`src/rtl/alu_uart_interface.sv`:
```
// Purpose: collects an A/B/opcode frame from the UART RX, drives the ALU, and returns the result and flags bytes over UART TX.
// Latency: after the opcode byte, o_alu_op is valid 1 cycle later and the result byte o_tx_start pulses 2 cycles later.
// Backpressure: each TX byte waits for i_tx_done; RX bytes that arrive while busy are dropped and flagged in the sticky o_rx_overrun.
module alu_uart_interface #(
    parameter int NB_DATA        = 8,
    parameter int NB_OP          = 6,
    parameter int TIMEOUT_CYCLES = 1_000_000
) (
    input  logic               i_clk,
    input  logic               i_reset,
    input  logic [NB_DATA-1:0] i_rx_data,
    input  logic               i_rx_done,
    output logic [NB_DATA-1:0] o_alu_data_a,
    output logic [NB_DATA-1:0] o_alu_data_b,
    output logic [NB_OP-1:0]   o_alu_op,
    input  logic [NB_DATA-1:0] i_alu_result,
    input  logic               i_alu_carry,
    input  logic               i_alu_zero,
    output logic [NB_DATA-1:0] o_tx_data,
    output logic               o_tx_start,
    input  logic               i_tx_done,
    output logic               o_busy,
    output logic               o_rx_overrun
);

    localparam int CNT_W = (TIMEOUT_CYCLES > 2) ? $clog2(TIMEOUT_CYCLES) : 1;
    localparam logic [CNT_W-1:0] CNT_MAX = CNT_W'(TIMEOUT_CYCLES - 1);

    typedef enum logic [2:0] {
        WAIT_A, WAIT_B, WAIT_OP, EXEC, SEND_RES, WAIT_RES, SEND_FLG, WAIT_FLG
    } state_t;

    state_t             state_q, state_d;
    logic [NB_DATA-1:0] a_q, a_d;
    logic [NB_DATA-1:0] b_q, b_d;
    logic [NB_OP-1:0]   op_q, op_d;
    logic [1:0]         flags_q, flags_d;
    logic [NB_DATA-1:0] tx_data_q, tx_data_d;
    logic               tx_start_q, tx_start_d;
    logic               busy_q, busy_d;
    logic               overrun_q, overrun_d;
    logic [CNT_W-1:0]   cnt_q, cnt_d;

    // Next-state logic: frame collection, inter-byte timeout, execute and two-byte response
    always_comb begin
        state_d    = state_q;
        a_d        = a_q;
        b_d        = b_q;
        op_d       = op_q;
        flags_d    = flags_q;
        tx_data_d  = tx_data_q;
        tx_start_d = 1'b0;
        cnt_d      = '0;
        case (state_q)
            WAIT_A: begin
                if (i_rx_done) begin
                    a_d     = i_rx_data;
                    state_d = WAIT_B;
                end
            end
            WAIT_B: begin
                // an arriving byte wins over a simultaneous timeout
                if (i_rx_done) begin
                    b_d     = i_rx_data;
                    state_d = WAIT_OP;
                end else if (cnt_q == CNT_MAX) begin
                    state_d = WAIT_A;
                end else begin
                    cnt_d = cnt_q + CNT_W'(1);
                end
            end
            WAIT_OP: begin
                if (i_rx_done) begin
                    op_d    = i_rx_data[NB_DATA-1 -: NB_OP];
                    state_d = EXEC;
                end else if (cnt_q == CNT_MAX) begin
                    state_d = WAIT_A;
                end else begin
                    cnt_d = cnt_q + CNT_W'(1);
                end
            end
            EXEC: begin
                // ALU has had one cycle to settle on the new operands
                tx_data_d  = i_alu_result;
                flags_d    = {i_alu_carry, i_alu_zero};
                tx_start_d = 1'b1;
                state_d    = SEND_RES;
            end
            SEND_RES: state_d = WAIT_RES;
            WAIT_RES: begin
                if (i_tx_done) state_d = SEND_FLG;
            end
            SEND_FLG: begin
                tx_data_d  = {{(NB_DATA-2){1'b0}}, flags_q};
                tx_start_d = 1'b1;
                state_d    = WAIT_FLG;
            end
            WAIT_FLG: begin
                if (i_tx_done) state_d = WAIT_A;
            end
            default: state_d = WAIT_A;
        endcase
        busy_d    = (state_d == EXEC) || (state_d == SEND_RES) || (state_d == WAIT_RES) ||
                    (state_d == SEND_FLG) || (state_d == WAIT_FLG);
        overrun_d = overrun_q | (i_rx_done & busy_q);
    end

    // State and output registers; synchronous reset drops any partial frame and pending TX pulse
    always_ff @(posedge i_clk) begin
        if (i_reset) begin
            state_q    <= WAIT_A;
            a_q        <= '0;
            b_q        <= '0;
            op_q       <= '0;
            flags_q    <= '0;
            tx_data_q  <= '0;
            tx_start_q <= 1'b0;
            busy_q     <= 1'b0;
            overrun_q  <= 1'b0;
            cnt_q      <= '0;
        end else begin
            state_q    <= state_d;
            a_q        <= a_d;
            b_q        <= b_d;
            op_q       <= op_d;
            flags_q    <= flags_d;
            tx_data_q  <= tx_data_d;
            tx_start_q <= tx_start_d;
            busy_q     <= busy_d;
            overrun_q  <= overrun_d;
            cnt_q      <= cnt_d;
        end
    end

    assign o_alu_data_a = a_q;
    assign o_alu_data_b = b_q;
    assign o_alu_op     = op_q;
    assign o_tx_data    = tx_data_q;
    assign o_tx_start   = tx_start_q;
    assign o_busy       = busy_q;
    assign o_rx_overrun = overrun_q;

endmodule

```
`config.mk`:
```
export PLATFORM = asap7
export DESIGN_NAME = alu_uart_interface
export DESIGN_NICKNAME = d
export VERILOG_FILES = /design/src/rtl/alu_uart_interface.sv
export SDC_FILE = /design/constraint.sdc
export NUM_CORES = 1
export LEC_CHECK = 0
export BUFFER_PORTS_ARGS = -buffer_cell BUFx2_ASAP7_75t_R
export CAP_MARGIN = 10
export CORE_MARGIN = 1
export CORE_UTILIZATION = 59
export CORNER = BC
export DETAILED_ROUTE_END_ITERATION = 10
export HOLD_SLACK_MARGIN = 3.0
export MAX_ROUTING_LAYER = M5
export PLACE_DENSITY = 0.95
export SETUP_SLACK_MARGIN = 2.0
export SLEW_MARGIN = 20
export SYNTH_ARGS = -nofsm -noshare
export SYNTH_HDL_FRONTEND = slang
export SYNTH_SLANG_ARGS = --single-unit
```
`constraint.sdc`:
```
# times in ps, capacitances in fF
create_clock -name i_clk -period 570 [get_ports i_clk]
set_input_delay 114 -clock i_clk [delete_from_list [all_inputs] [get_ports i_clk]]
set_output_delay 114 -clock i_clk [all_outputs]
set_load 5 [all_outputs]
```
== Word-level counts from Yosys, hierarchy flattened ==
Cells that the tools add are included.
Word-level totals
  input bits: 22
  bits in registers: 58
  word-level logic and storage cells: 48
Operators by class
  add/subtract/negate cells: 1
  bitwise logic cells: 3
  eq/ne operators: 13
  reductions and logical operators: 12
  mux-type cells: 9
Operators with widths (number)
  $eq 3x3->1 const B: 8
  $pmux 3 s8: 1
  $add 20x1->20 const B: 1
  $eq 20x20->1 const B: 1
  $mux 3: 6
  $pmux 8 s2: 1
  $eq 3x2->1 const B: 3
  $reduce_and 2->1: 3
  $logic_or 1x1->1: 4
  $reduce_or 2->1: 2
  $reduce_or 4->1: 1
  $eq 3x1->1 const B: 1
  $logic_not 3->1: 1
  $reduce_bool 2->1: 1
  $and 1x1->1: 1
  $mux 1: 1
  $not 1->1: 1
  $or 1x1->1: 1

== Longest topological paths before layout ==
Gate-level depths: netlist of the first run.
  word-level depth: 9
  mapped depth: 7
  mapped depth without buffers: 5

== Least setup slack after synthesis of the first run ==
No wires, ideal clock.
  path kind: input to register
  from: in i_reset
  to: reg cnt_q[17]
  stages on the path: 5
  setup slack: 312.2 ps
  library setup time: 15.2 ps
  buffers on the path: 2
  arrival: 242.6 ps
  path through: BUFx2 -> OR4x1 -> NOR2x1 -> BUFx3 -> AND3x2
On the way
  longest elaborated chain between the ends: 1
RTL lines
  from (decl): line 10  | input logic i_reset,
  $reduce_or 4->1 (no source line)
  to (signal assigned): line 131  | cnt_q <= cnt_d;
  to (decl): line 42  | logic [CNT_W-1:0] cnt_q, cnt_d;
Every way passes these cells.
A chain may end at the register's enable or synchronous reset.

== Final worst setup path of the first run ==
  from: reg state_q[0]
  to: reg cnt_q[17]
On the way
  longest elaborated chain between the ends: 4
  elaborated cells on any way between the ends: 5
RTL lines
  from (decl): line 33  | state_t state_q, state_d;
  from (signal assigned): line 122  | state_q <= state_d;
  $eq 3x2->1 or $eq 3x1->1 (tied branches): line 54  | case (state_q)
  $reduce_or 2->1 (no source line) (*)
  $not 1->1 (no source line) (*)
  $reduce_or 4->1 (no source line) (*)
Every way passes the cells marked *; elsewhere a longest branch is shown, timed or not.

==> summary.md, run 1 <==
| Metric | Value |
|---|---|
| Result of the run | `finished clean` |
| Highest Clock Rate | `4200 MHz` |
| X dimension of the die | `9.79 µm` |
| Clock tree skew after final layout | `4.15 ps` |
| Postcts setup bufs | `0` |
| Clock Path Buffers | `2` |
| Setup repair after global routing missed its margin | `false` |
| Total gr overflow | `0` |
| First-pass DRT Iterations | `3` |
| Starting density of the core | `61.3%` |
| Instance count of the mapped netlist | `266` |
| Inserted Clock Buffers | `9` |
| Min-Delay Endpoint | `cnt_q[4]` |
| Worst Min Path Start | `cnt_q[4]` |
| Total nets after synthesis | `288` |
| Static leakage | `26.4 nW` |
| P per Cell Area | `8710 nW/µm²` |
| Cell area after synthesis | `35.8 µm²` |
| FF-to-FF setup slack | `332 ps` |
| Worst-margin pin slew | `131 ps` |
| Total Nets Final | `339` |
| DP HPWL | `436 µm` |
| Max-capacitance violation count | `0` |
| Area inside the core boundary | `58.4 µm²` |
| Std cell rows | `28` |
| Post-route clock period utilization | `41.7%` |
| Ports placed on the boundary | `55` |
| Number of synthesized register bits | `58` |
| Critical path origin | `state_q[0]` |
| Total via count in the routed design | `2462` |
| Worst reg2reg path startpoint | `state_q[0]` |
| Largest net degree at the start of global routing | `34` |
| Count of cells along the worst register-to-register path | `4` |
| Die Outline Area | `95.7 µm²` |
| Worst setup path category | `reg -> reg` |
| Fraction of final layout cells sized beyond drive strength 1 | `39.8%` |
| Clk pin slew, worst setup/hold paths | `23 ps` |
| Antenna Violating Nets Remaining | `0` |
| Mean routed wirelength per cell | `1.66 µm` |
| Relative slew slack | `59.0%` |
| Clk Tree Root Cell | `BUFx2_ASAP7_75t_R` |
| Accumulated negative setup slack | `0 ps` |
| Parity-gate share of the synthesized area counting xor and xnor cells | `4.53%` |
| # hold bufs at CTS | `0` |
| Compound-gate portion of the synthesized area | `19.6%` |
| Residual DRC | `0` |
| Placed Cells incl. Taps | `362` |
| Highest-delay cell along the critical path | `DFFHQNx1_ASAP7_75t_R` |
| Total number of yosys warnings | `1` |
| Post-synthesis share of cell area spent on full adders, half adders and majority gates | `0%` |
| Maximum fanout along the worst path | `19` |
| Cell Chain, Critical Path | `XNOR2x2, OR4x1, NOR2x1, AND3x2` |
| Core occupancy in the finished layout | `73.0%` |
| Layout fillers | `256` |
| Hold-critical path depth | `2` |
| Setup Viol. Count Final | `0` |
| Reg-to-reg critical path endpoint | `cnt_q[17]` |
| CP Data Arrival Time | `273 ps` |
| Area taken by flip-flops and latches | `16.9 µm²` |
| Post-layout minimum cycle time | `238 ps` |
| Largest family of logic cells by synthesized area | `simple AND/OR/NAND/NOR gates` |
| Most frequent cells in the layout | `64 x BUFx2_ASAP7_75t_R, 58 x DFFHQNx1_ASAP7_75t_R, 40 x INVx1_ASAP7_75t_R` |
| Element type at the critical path end | `flop` |
| Number of sinks handled by clock tree synthesis | `58` |
| Number of global-route vias before repair | `2358` |
| GP Congestion | `0.551` |
| Mean number of vias per cell | `6.51` |
| Distinct cell type count of the synthesized netlist | `28` |
| Total number of H-tree levels | `3` |
| Worst path required time | `606 ps` |
| Maximum ir drop on the vdd rail | `0.00235 V` |
| Initial DRC Count | `75` |
| Relative area change from synthesis to final layout | `19.2%` |
| Leading cell type in the layout, fill and taps excluded | `BUFx2_ASAP7_75t_R` |
| Hold Fails Final Rpt | `0` |
| Non-filler instance count after layout | `378` |
| Routed wire length | `628 µm` |
| Routed wire length on M3 | `307 µm` |
| Post-route total power | `0.000371 W` |
| Clock latency on the worst-skew pair | `45 ps` |
| Count of buffers inserted at the top-level ports | `54` |
| Sequential-to-total area share from yosys stat | `47.3%` |
| Multi-input gate area in the final layout | `16.0 µm²` |
| Avg Synthesized Cell Area | `0.134 µm²` |
| Post-cts gate resize count | `0` |
| Maximum single-stage delay on the critical path | `74 ps` |
| TritonCTS clock tree | `done` |
| WL M4 | `43 µm` |
| First-pass GRT wire length | `1050 µm` |
| Hold/Removal Path Class | `reg -> reg` |
| Die height | `9.79 µm` |
| Nature of the critical path startpoint | `flop` |
| Number of diodes | `0` |
| Post-synthesis simple-gate area fraction | `20.5%` |
| GRT Total Usage | `11.0%` |
| Wire length on M2 | `243 µm` |
| Final Max Slew Viols | `0` |
==> where the power goes <==
group	switching (W)	internal, W
combinational	0.0000227	0.0000186
sequential	0.00000337	0.000160
clock	0.0000578	0.000109
total	0.0000839	0.000288
==> sequential cells by signal, summed over array words and instances, names as in the netlist <==
register,count
cnt_q,20
o_alu_data_a,8
o_alu_data_b,8
o_tx_data,8
o_alu_op,6
state_q,3
flags_q,2
o_busy,1
o_rx_overrun,1
o_tx_start,1
==> cell usage after synthesis <==
| master | instances | area share (%) |
|---|---|---|
| OR2x4_ASAP7_75t_R | 2 | 0.65 |
| OR3x4_ASAP7_75t_R | 1 | 0.37 |
| BUFx3_ASAP7_75t_R | 3 | 0.73 |
| AO21x1_ASAP7_75t_R | 20 | 4.9 |
| AOI21x1_ASAP7_75t_R | 2 | 0.65 |
| NOR2x1_ASAP7_75t_R | 11 | 2.7 |
| INVx1_ASAP7_75t_R | 40 | 4.9 |
| BUFx2_ASAP7_75t_R | 10 | 2.0 |
| BUFx6f_ASAP7_75t_R | 1 | 0.41 |
| XOR2x2_ASAP7_75t_R | 6 | 2.7 |
| NAND2x1_ASAP7_75t_R | 16 | 3.9 |
| OA21x2_ASAP7_75t_R | 2 | 0.57 |
| OR5x1_ASAP7_75t_R | 3 | 0.98 |
| XNOR2x1_ASAP7_75t_R | 1 | 0.49 |
| OA211x2_ASAP7_75t_R | 26 | 8.5 |
| OR3x1_ASAP7_75t_R | 9 | 2.2 |
| OR4x1_ASAP7_75t_R | 3 | 0.86 |
| AND2x4_ASAP7_75t_R | 1 | 0.41 |
| DFFHQNx1_ASAP7_75t_R | 58 | 47 |
| AND4x1_ASAP7_75t_R | 4 | 1.1 |
| OAI21x1_ASAP7_75t_R | 8 | 2.6 |
| AND2x2_ASAP7_75t_R | 16 | 3.9 |
| NOR3x1_ASAP7_75t_R | 1 | 0.45 |
| AND3x1_ASAP7_75t_R | 11 | 2.7 |
| AND3x2_ASAP7_75t_R | 1 | 0.29 |
| AO32x1_ASAP7_75t_R | 6 | 2.0 |
| XNOR2x2_ASAP7_75t_R | 3 | 1.3 |
| AO221x1_ASAP7_75t_R | 1 | 0.41 |
==> worst max path at each step <==
stage,to,slack [ps]
finish,cnt_q[17],332
global route,cnt_q[16],327
CTS,cnt_q[16],334
detailed placement,cnt_q[17],300
global placement,cnt_q[17],302
floorplan,cnt_q[17],312
==> per-layer routing <==
layer	up-vias	track usage, %	share of wire [%]
M1	1000	-	-
M2	1276	17.6	39
M3	142	17.1	49
M4	44	1.97	6.8
M5	0	4.41	5.4
M6	0	-	0
M7	-	-	0
==> area by class of cell <==
cell class / count / area share, %
Inverter: 40 / 4.11
Tap cell: 56 / 3.83
Multi-Input combinational cell: 154 / 37.5
Clock buffer: 16 / 5.68
Sequential cell: 58 / 39.7
Timing Repair Buffer: 54 / 9.24
==> cells by family (layout without fill, tap and decap cells) <==
group,Yosys count,in the layout
compound gates,65,65
xor+xnor,10,10
buf+inv,54,110
flops,58,58
simple gates,79,79
==> stage by stage <==
stage | cell area [µm²] | hold WS, ps | setup WS, ps
floorplan | 35.8 | 43.5 | 312
global placement | 40.2 | 45.3 | 302
detailed placement | 40.2 | 45.4 | 300
CTS | 42.6 | 46.1 | 334
global route | 42.6 | 48.8 | 327
finish | 42.6 | 46.2 | 332
==> worst max-delay path, delay by kind of cell, from the launching register on <==
| family | cells | cell delay, ps |
|---|---|---|
| xor gates and xnor gates | 1 | 35 |
| and+or+nand+nor | 3 | 117 |
| DFF | 1 | 74 |
Note: power is estimated with default switching activity, not from simulation.
==> run 2: changes to the inputs <==
CORE_UTILIZATION = 50   (was 59)
PLACE_DENSITY = 0.88   (was 0.95)
clock period = 210 ps   (was 570 ps; I/O delays follow)
==> run 2 against run 1 <==
Utilization is 9.9 points lower. Clock power is 140% higher. Sequential cell count stayed put. Total power grew to 2.6 times the previous value. Worst hold slack worse by 36 ps. Cell count is 7.4% higher. Clock skew is 0.48 ps lower. Die area is 14% higher. Sequential power grew to 2.7 times the previous value. Largest power group is now registers. Sequential share of layout area is 1.7 points lower.
==> summary.md, run 2 (same netlist as run 1, synthesis figures left out) <==
| Metric | Value |
|---|---|
| # hold bufs at CTS | `0 (unchanged)` |
| Ports placed on the boundary | `55 (unchanged)` |
| Routed wire length | `632 µm (+0.64%)` |
| Total gr overflow | `0 (unchanged)` |
| Maximum fanout along the worst path | `5 (-14)` |
| Setup repair after global routing missed its margin | `false` |
| Total via count in the routed design | `2566 (+4.2%)` |
| Element type at the critical path end | `flop` |
| GP Congestion | `0.548 (-0.58%)` |
| Max-capacitance violation count | `0 (unchanged)` |
| CP Data Arrival Time | `237 ps (-37 ps)` |
| Reg-to-reg critical path endpoint | `cnt_q[10]` |
| Mean routed wirelength per cell | `1.56 µm (-6.3%)` |
| Die Outline Area | `109 µm² (+14%)` |
| FF-to-FF setup slack | `9 ps (-323 ps)` |
| Inserted Clock Buffers | `9 (unchanged)` |
| Nature of the critical path startpoint | `flop` |
| Number of global-route vias before repair | `2394 (+1.5%)` |
| Area inside the core boundary | `70.5 µm² (+21%)` |
| Final Max Slew Viols | `0 (unchanged)` |
| Post-layout minimum cycle time | `201 ps (-37.1 ps)` |
| Clock latency on the worst-skew pair | `45 ps (about the same)` |
| Hold Fails Final Rpt | `0 (unchanged)` |
| Top reg by flops | `cnt_q` |
| Fraction of final layout cells sized beyond drive strength 1 | `43.6% (+3.9 points)` |
| X dimension of the die | `10.5 µm (+6.9%)` |
| Total number of H-tree levels | `3 (unchanged)` |
| Post-DP Area | `42.4 µm² (+5.4%)` |
| Largest net degree at the start of global routing | `30 (-12%)` |
| Setup Viol. Count Final | `0 (unchanged)` |
| Post-cts gate resize count | `0 (unchanged)` |
| Highest Clock Rate | `4980 MHz (+19%)` |
| Timing endpoint of the critical path | `cnt_q[10]` |
| Number of flip-flops in the largest register | `20 (unchanged)` |
| Std cell rows | `31 (+11%)` |
| Residual DRC | `0 (unchanged)` |
| Leading cell type in the layout, fill and taps excluded | `BUFx2_ASAP7_75t_R` |
| Starting density of the core | `50.7% (-11 points)` |
| GRT Total Usage | `9.71% (-1.3 points)` |
| Non-Filler Cell Area, Final | `44.5 µm² (+4.4%)` |
| Relative slew slack | `72.7% (+14 points)` |
| Placed Cells incl. Taps | `390 (+7.7%)` |
| Worst setup path category | `reg -> reg` |
| Clk Tree Root Cell | `BUFx2_ASAP7_75t_R` |
| Relative area change from synthesis to final layout | `24.4%` |
| Post-route clock period utilization | `95.6% (+54 points)` |
| First-pass DRT Iterations | `4 (+1)` |
| Accumulated negative setup slack | `0 ps (unchanged)` |
| Post-route worst hold slack | `9.96 ps (-36.2 ps)` |
| Total Nets Final | `361 (+6.5%)` |
| Worst path required time | `246 ps (-359 ps)` |
| Clock Path Buffers | `2 (unchanged)` |
| P per Cell Area | `21800 nW/µm² (+150%)` |
| Count of buffers inserted at the top-level ports | `54 (unchanged)` |
| Die height | `10.5 µm (+6.9%)` |
| Mean number of vias per cell | `6.32 (-3.0%)` |
| Worst-margin pin slew | `87.4 ps (-43.7 ps)` |
| Count of cells along the worst register-to-register path | `6 (+2)` |
| Most frequent cells in the layout | `63 x BUFx2_ASAP7_75t_R, 58 x DFFHQNx1_ASAP7_75t_R, 40 x INVx1_ASAP7_75t_R` |
| Maximum ir drop on the vdd rail | `0.00577 V (+150%)` |
| TritonCTS clock tree | `done` |
| Number of sinks handled by clock tree synthesis | `58 (unchanged)` |
| Static leakage | `29.0 nW (+9.9%)` |
| First-pass GRT wire length | `1060 µm (+1.1%)` |
| Number of diodes | `0 (unchanged)` |
| Worst reg2reg path startpoint | `cnt_q[2]` |
| Clk pin slew, worst setup/hold paths | `24 ps (about the same)` |
| Antenna Violating Nets Remaining | `0 (unchanged)` |
| Result of the run | `finished clean` |
| Critical path origin | `cnt_q[2]` |
| Postcts setup bufs | `0 (unchanged)` |
| Clock tree skew after final layout | `3.67 ps (-0.477 ps)` |
| Hold/Removal Path Class | `in -> reg` |
| Non-filler instance count after layout | `406 (+7.4%)` |
| Initial DRC Count | `49 (-35%)` |
| DP HPWL | `479 µm (+9.9%)` |
==> run 2: changes by cell type in the layout (fill, tap and decap cells not counted) <==
| cell | previous run | this run |
|---|---|---|
| BUFx3_ASAP7_75t_R | 0 | 21 |
| BUFx2_ASAP7_75t_R | 64 | 63 |
| BUFx12_ASAP7_75t_R | 3 | 1 |
| INVx6_ASAP7_75t_R | 0 | 1 |
| INVx3_ASAP7_75t_R | 0 | 2 |
| BUFx6f_ASAP7_75t_R | 0 | 1 |
==> run 2: critical path, stage by stage (launching register included) <==
cell                  delay, ps
DFFHQNx1_ASAP7_75t_R         41
OR5x1_ASAP7_75t_R            37
BUFx3_ASAP7_75t_R            19
OR3x4_ASAP7_75t_R            36
OR3x1_ASAP7_75t_R            30
OAI21x1_ASAP7_75t_R          11
AND3x1_ASAP7_75t_R           18
==> run 2: worst min-delay path by stage <==
stage,start,endpoint,slack [ps],cells past startpoint
after floorplan,cnt_q[4],cnt_q[4],44,2
after global placement,cnt_q[4],cnt_q[4],45,2
after detailed placement,cnt_q[4],cnt_q[4],45,2
after CTS,i_reset,o_busy,9,2
after global routing,i_reset,o_busy,8,2
final,i_reset,o_busy,10,2
==> run 2: routing by layer <==
layer / vias up / share of wire [%] / wire, µm / track usage (%)
M1: 1043 / - / - / -
M7: - / 0 / 0 / -
M5: 0 / 3.2 / 20 / 2.52
M3: 145 / 49 / 308 / 14.9
M2: 1345 / 39 / 246 / 15.9
M4: 33 / 9.0 / 57 / 3.12
M6: 0 / 0 / 0 / -
==> run 2: area by class of cell <==
cell class	count	area [µm²]
fillers	357	26.0
flip-flops and latches	58	16.9
multi-input cells	154	16.0
repair buffers	76	5.92
clock buffers	13	1.88
well taps	62	1.81
inverters	40	1.75
clock inverters	3	0.262
==> run 2: stage by stage <==
stage / util [%] / setup slack [ps] / power (W)
global route: 63.1 / 3.70 / 0.000991
global placement: 60.1 / 11.1 / 0.000578
floorplan: - / -10.1 / 0.000545
finish: 63.1 / 9.25 / 0.000971
detailed placement: 60.1 / 8.26 / 0.000580
CTS: 63.1 / 9.38 / 0.000973
==> run 2: where the power goes <==
group	switching, W	internal (W)
Sequential	0.00000552	0.000434
Combinational	0.0000666	0.0000561
Clock	0.000173	0.000236
Total	0.000245	0.000726
==> run 3: changes to the inputs <==
CELL_PAD_IN_SITES_DETAIL_PLACEMENT = 1   (was default)
CELL_PAD_IN_SITES_GLOBAL_PLACEMENT = 1   (was default)
CORE_UTILIZATION = 39   (was 50)
==> run 3 against run 2 <==
Clock power down 1%. Worst hold slack better by 0.86 ps. Clock skew increased by 0.63 ps. Routed wire length rose by 6.2%. Largest cell class unchanged. Critical path depth decreased by 1. Sequential cell count did not move. Global-route usage fell by 1.2 points.
==> summary.md, run 3 (same netlist as run 1, synthesis figures left out) <==
| Metric | Value |
|---|---|
| Result of the run | `finished clean` |
| Highest Clock Rate | `4940 MHz (-0.78%)` |
| Internal power component | `0.000721 W (-0.65%)` |
| First-pass GRT wire length | `1150 µm (+8.9%)` |
| Worst path required time | `247 ps (about the same)` |
| Count of buffers inserted at the top-level ports | `54 (unchanged)` |
| Die height | `11.6 µm (+11%)` |
| Accumulated negative setup slack | `0 ps (unchanged)` |
| Clk pin slew, worst setup/hold paths | `24 ps (about the same)` |
| Area taken by flip-flops and latches | `16.9 µm² (unchanged)` |
| Post-cts gate resize count | `0 (unchanged)` |
| Clk Tree Root Cell | `BUFx2_ASAP7_75t_R` |
| Post-layout minimum cycle time | `202 ps (+1.59 ps)` |
| Setup Viol. Count Final | `0 (unchanged)` |
| Area inside the core boundary | `89.8 µm² (+27%)` |
| Clock Path Buffers | `2 (unchanged)` |
| Maximum ir drop on the vdd rail | `0.00685 V (+19%)` |
| Number of flip-flops in the largest register | `20 (unchanged)` |
| Residual DRC | `0 (unchanged)` |
| Total via count in the routed design | `2479 (-3.4%)` |
| Post-route worst hold slack | `10.8 ps (+0.862 ps)` |
| Number of global-route vias before repair | `2571 (+7.4%)` |
| Total Nets Final | `358 (-0.83%)` |
| GP Congestion | `0.534 (-2.5%)` |
| CP Data Arrival Time | `239 ps (+2 ps)` |
| Total number of H-tree levels | `3 (unchanged)` |
| Switching power | `0.000244 W (-0.24%)` |
| Relative slew slack | `72.3% (-0.44 points)` |
| Mean number of vias per cell | `6.03 (-4.6%)` |
| Top reg by flops | `cnt_q` |
| Layout fillers | `572 (+60%)` |
| Critical path origin | `cnt_q[4]` |
| Net switching fraction of the power | `25.3% (+0.079 points)` |
| FF-to-FF setup slack | `8 ps (-2 ps)` |
| X dimension of the die | `11.6 µm (+11%)` |
| Hold Fails Final Rpt | `0 (unchanged)` |
| Post-route clock period utilization | `96.4% (+0.76 points)` |
| # hold bufs at CTS | `0 (unchanged)` |
| Number of diodes | `0 (unchanged)` |
| Number of sinks handled by clock tree synthesis | `58 (unchanged)` |
| Total gr overflow | `0 (unchanged)` |
| Worst-margin pin slew | `88.8 ps (+1.40 ps)` |
| Worst reg2reg path startpoint | `cnt_q[4]` |
| Relative area change from synthesis to final layout | `24.3%` |
| Nature of the critical path startpoint | `flop` |
| Fraction of final layout cells sized beyond drive strength 1 | `43.1% (-0.50 points)` |
| Hold/Removal Path Class | `in -> reg` |
| Initial DRC Count | `48 (-2.0%)` |
| DP HPWL | `516 µm (+7.7%)` |
| Largest net degree at the start of global routing | `31 (+3.3%)` |
| Antenna Violating Nets Remaining | `0 (unchanged)` |
| Inserted Clock Buffers | `9 (unchanged)` |
| GRT Total Usage | `8.54% (-1.2 points)` |
| Leading cell type in the layout, fill and taps excluded | `BUFx2_ASAP7_75t_R` |
| Clock network fraction of design power | `41.7% (-0.4 points)` |
| Std cell rows | `35 (+13%)` |
| Final Max Slew Viols | `0 (unchanged)` |
| Die Outline Area | `134 µm² (+23%)` |
| Combinational power share | `12.7% (about the same)` |
| Routed wire length | `671 µm (+6.2%)` |
| Clock tree skew after final layout | `4.30 ps (+0.629 ps)` |
| Mean routed wirelength per cell | `1.63 µm (+4.9%)` |
| Ports placed on the boundary | `55 (unchanged)` |
| Count of cells along the worst register-to-register path | `5 (-1)` |
| Reg-to-reg critical path endpoint | `cnt_q[16]` |
| First-pass DRT Iterations | `4 (unchanged)` |
| Most frequent cells in the layout | `64 x BUFx2_ASAP7_75t_R, 58 x DFFHQNx1_ASAP7_75t_R, 40 x INVx1_ASAP7_75t_R` |
| Timing endpoint of the critical path | `cnt_q[16]` |
| Max-capacitance violation count | `0 (unchanged)` |
| Static leakage | `28.5 nW (-1.6%)` |
| Maximum fanout along the worst path | `5 (unchanged)` |
| Share of power burned in registers | `45.6% (+0.3 points)` |
| Multi-input gate area in the final layout | `16.0 µm² (unchanged)` |
| Worst setup path category | `reg -> reg` |
| Postcts setup bufs | `0 (unchanged)` |
| Element type at the critical path end | `flop` |
| TritonCTS clock tree | `done` |
| Setup repair after global routing missed its margin | `false` |
| Clock latency on the worst-skew pair | `45 ps (about the same)` |
| P per Cell Area | `21700 nW/µm² (-0.42%)` |
| Starting density of the core | `39.8% (-11 points)` |
[run 3: changes by cell type in the layout (fill, tap and decap cells not counted)]
cell                change
BUFx4f_ASAP7_75t_R      -1
BUFx2_ASAP7_75t_R       +1
INVx6_ASAP7_75t_R       -1
INVx5_ASAP7_75t_R       +2
BUFx3_ASAP7_75t_R       -3
INVx3_ASAP7_75t_R       -1
[run 3: area by class of cell]
type / instances / area share, %
multi-input combinational: 154 / 35.9
tap: 70 / 4.59
sequential: 58 / 38.1
inverter: 40 / 3.94
clock inverter: 3 / 0.623
timing repair buffer: 73 / 12.7
clock buffer: 13 / 4.13
[run 3: critical path, cell delays in order, from the launching register on]
cell and delay, ps:
DFFHQNx1_ASAP7_75t_R 44, OR5x1_ASAP7_75t_R 41, OR3x1_ASAP7_75t_R 32, OR4x1_ASAP7_75t_R 36, XOR2x2_ASAP7_75t_R 27, AND2x4_ASAP7_75t_R 13
[run 3: power by group through the flow]
| stage | Combinational (W) | Clock, W | Sequential (W) |
|---|---|---|---|
| 2_1_floorplan | 0.0000880 | 0 | 0.000457 |
| 3_3_place_gp | 0.000121 | 0 | 0.000457 |
| 3_5_place_dp | 0.000123 | 0 | 0.000457 |
| 4_1_cts | 0.000123 | 0.000406 | 0.000440 |
| 5_1_grt | 0.000128 | 0.000421 | 0.000441 |
| 6_report | 0.000122 | 0.000403 | 0.000440 |
[run 3: stage by stage]
stage	power, W	area, µm²	cells	setup WS (ps)	util [%]
2_1_floorplan	0.000545	35.8	266	-10.1	-
3_3_place_gp	0.000578	42.3	395	10.1	47.1
3_5_place_dp	0.000580	42.3	395	7.20	47.1
4_1_cts	0.000970	44.4	411	7.64	49.5
5_1_grt	0.000990	44.4	411	2.03	49.5
6_report	0.000966	44.4	411	7.66	49.5
[run 3: worst min path at each step]
stage	from	endpoint	cells after the start	slack (ps)
3_5_place_dp	cnt_q[4]	cnt_q[4]	2	46
3_3_place_gp	cnt_q[4]	cnt_q[4]	2	44
6_report	i_reset	o_busy	2	11
2_1_floorplan	cnt_q[4]	cnt_q[4]	2	44
5_1_grt	i_reset	o_busy	2	9
4_1_cts	i_reset	o_busy	2	10
[run 3: layer usage]
metal / wire length [µm] / track usage (%) / share of wire (%)
M2: 283 / 14.2 / 42
M3: 318 / 13.0 / 47
M4: 43 / 2.47 / 6.4
M5: 26 / 2.43 / 3.9
M6: 0 / - / 0
M7: 0 / - / 0
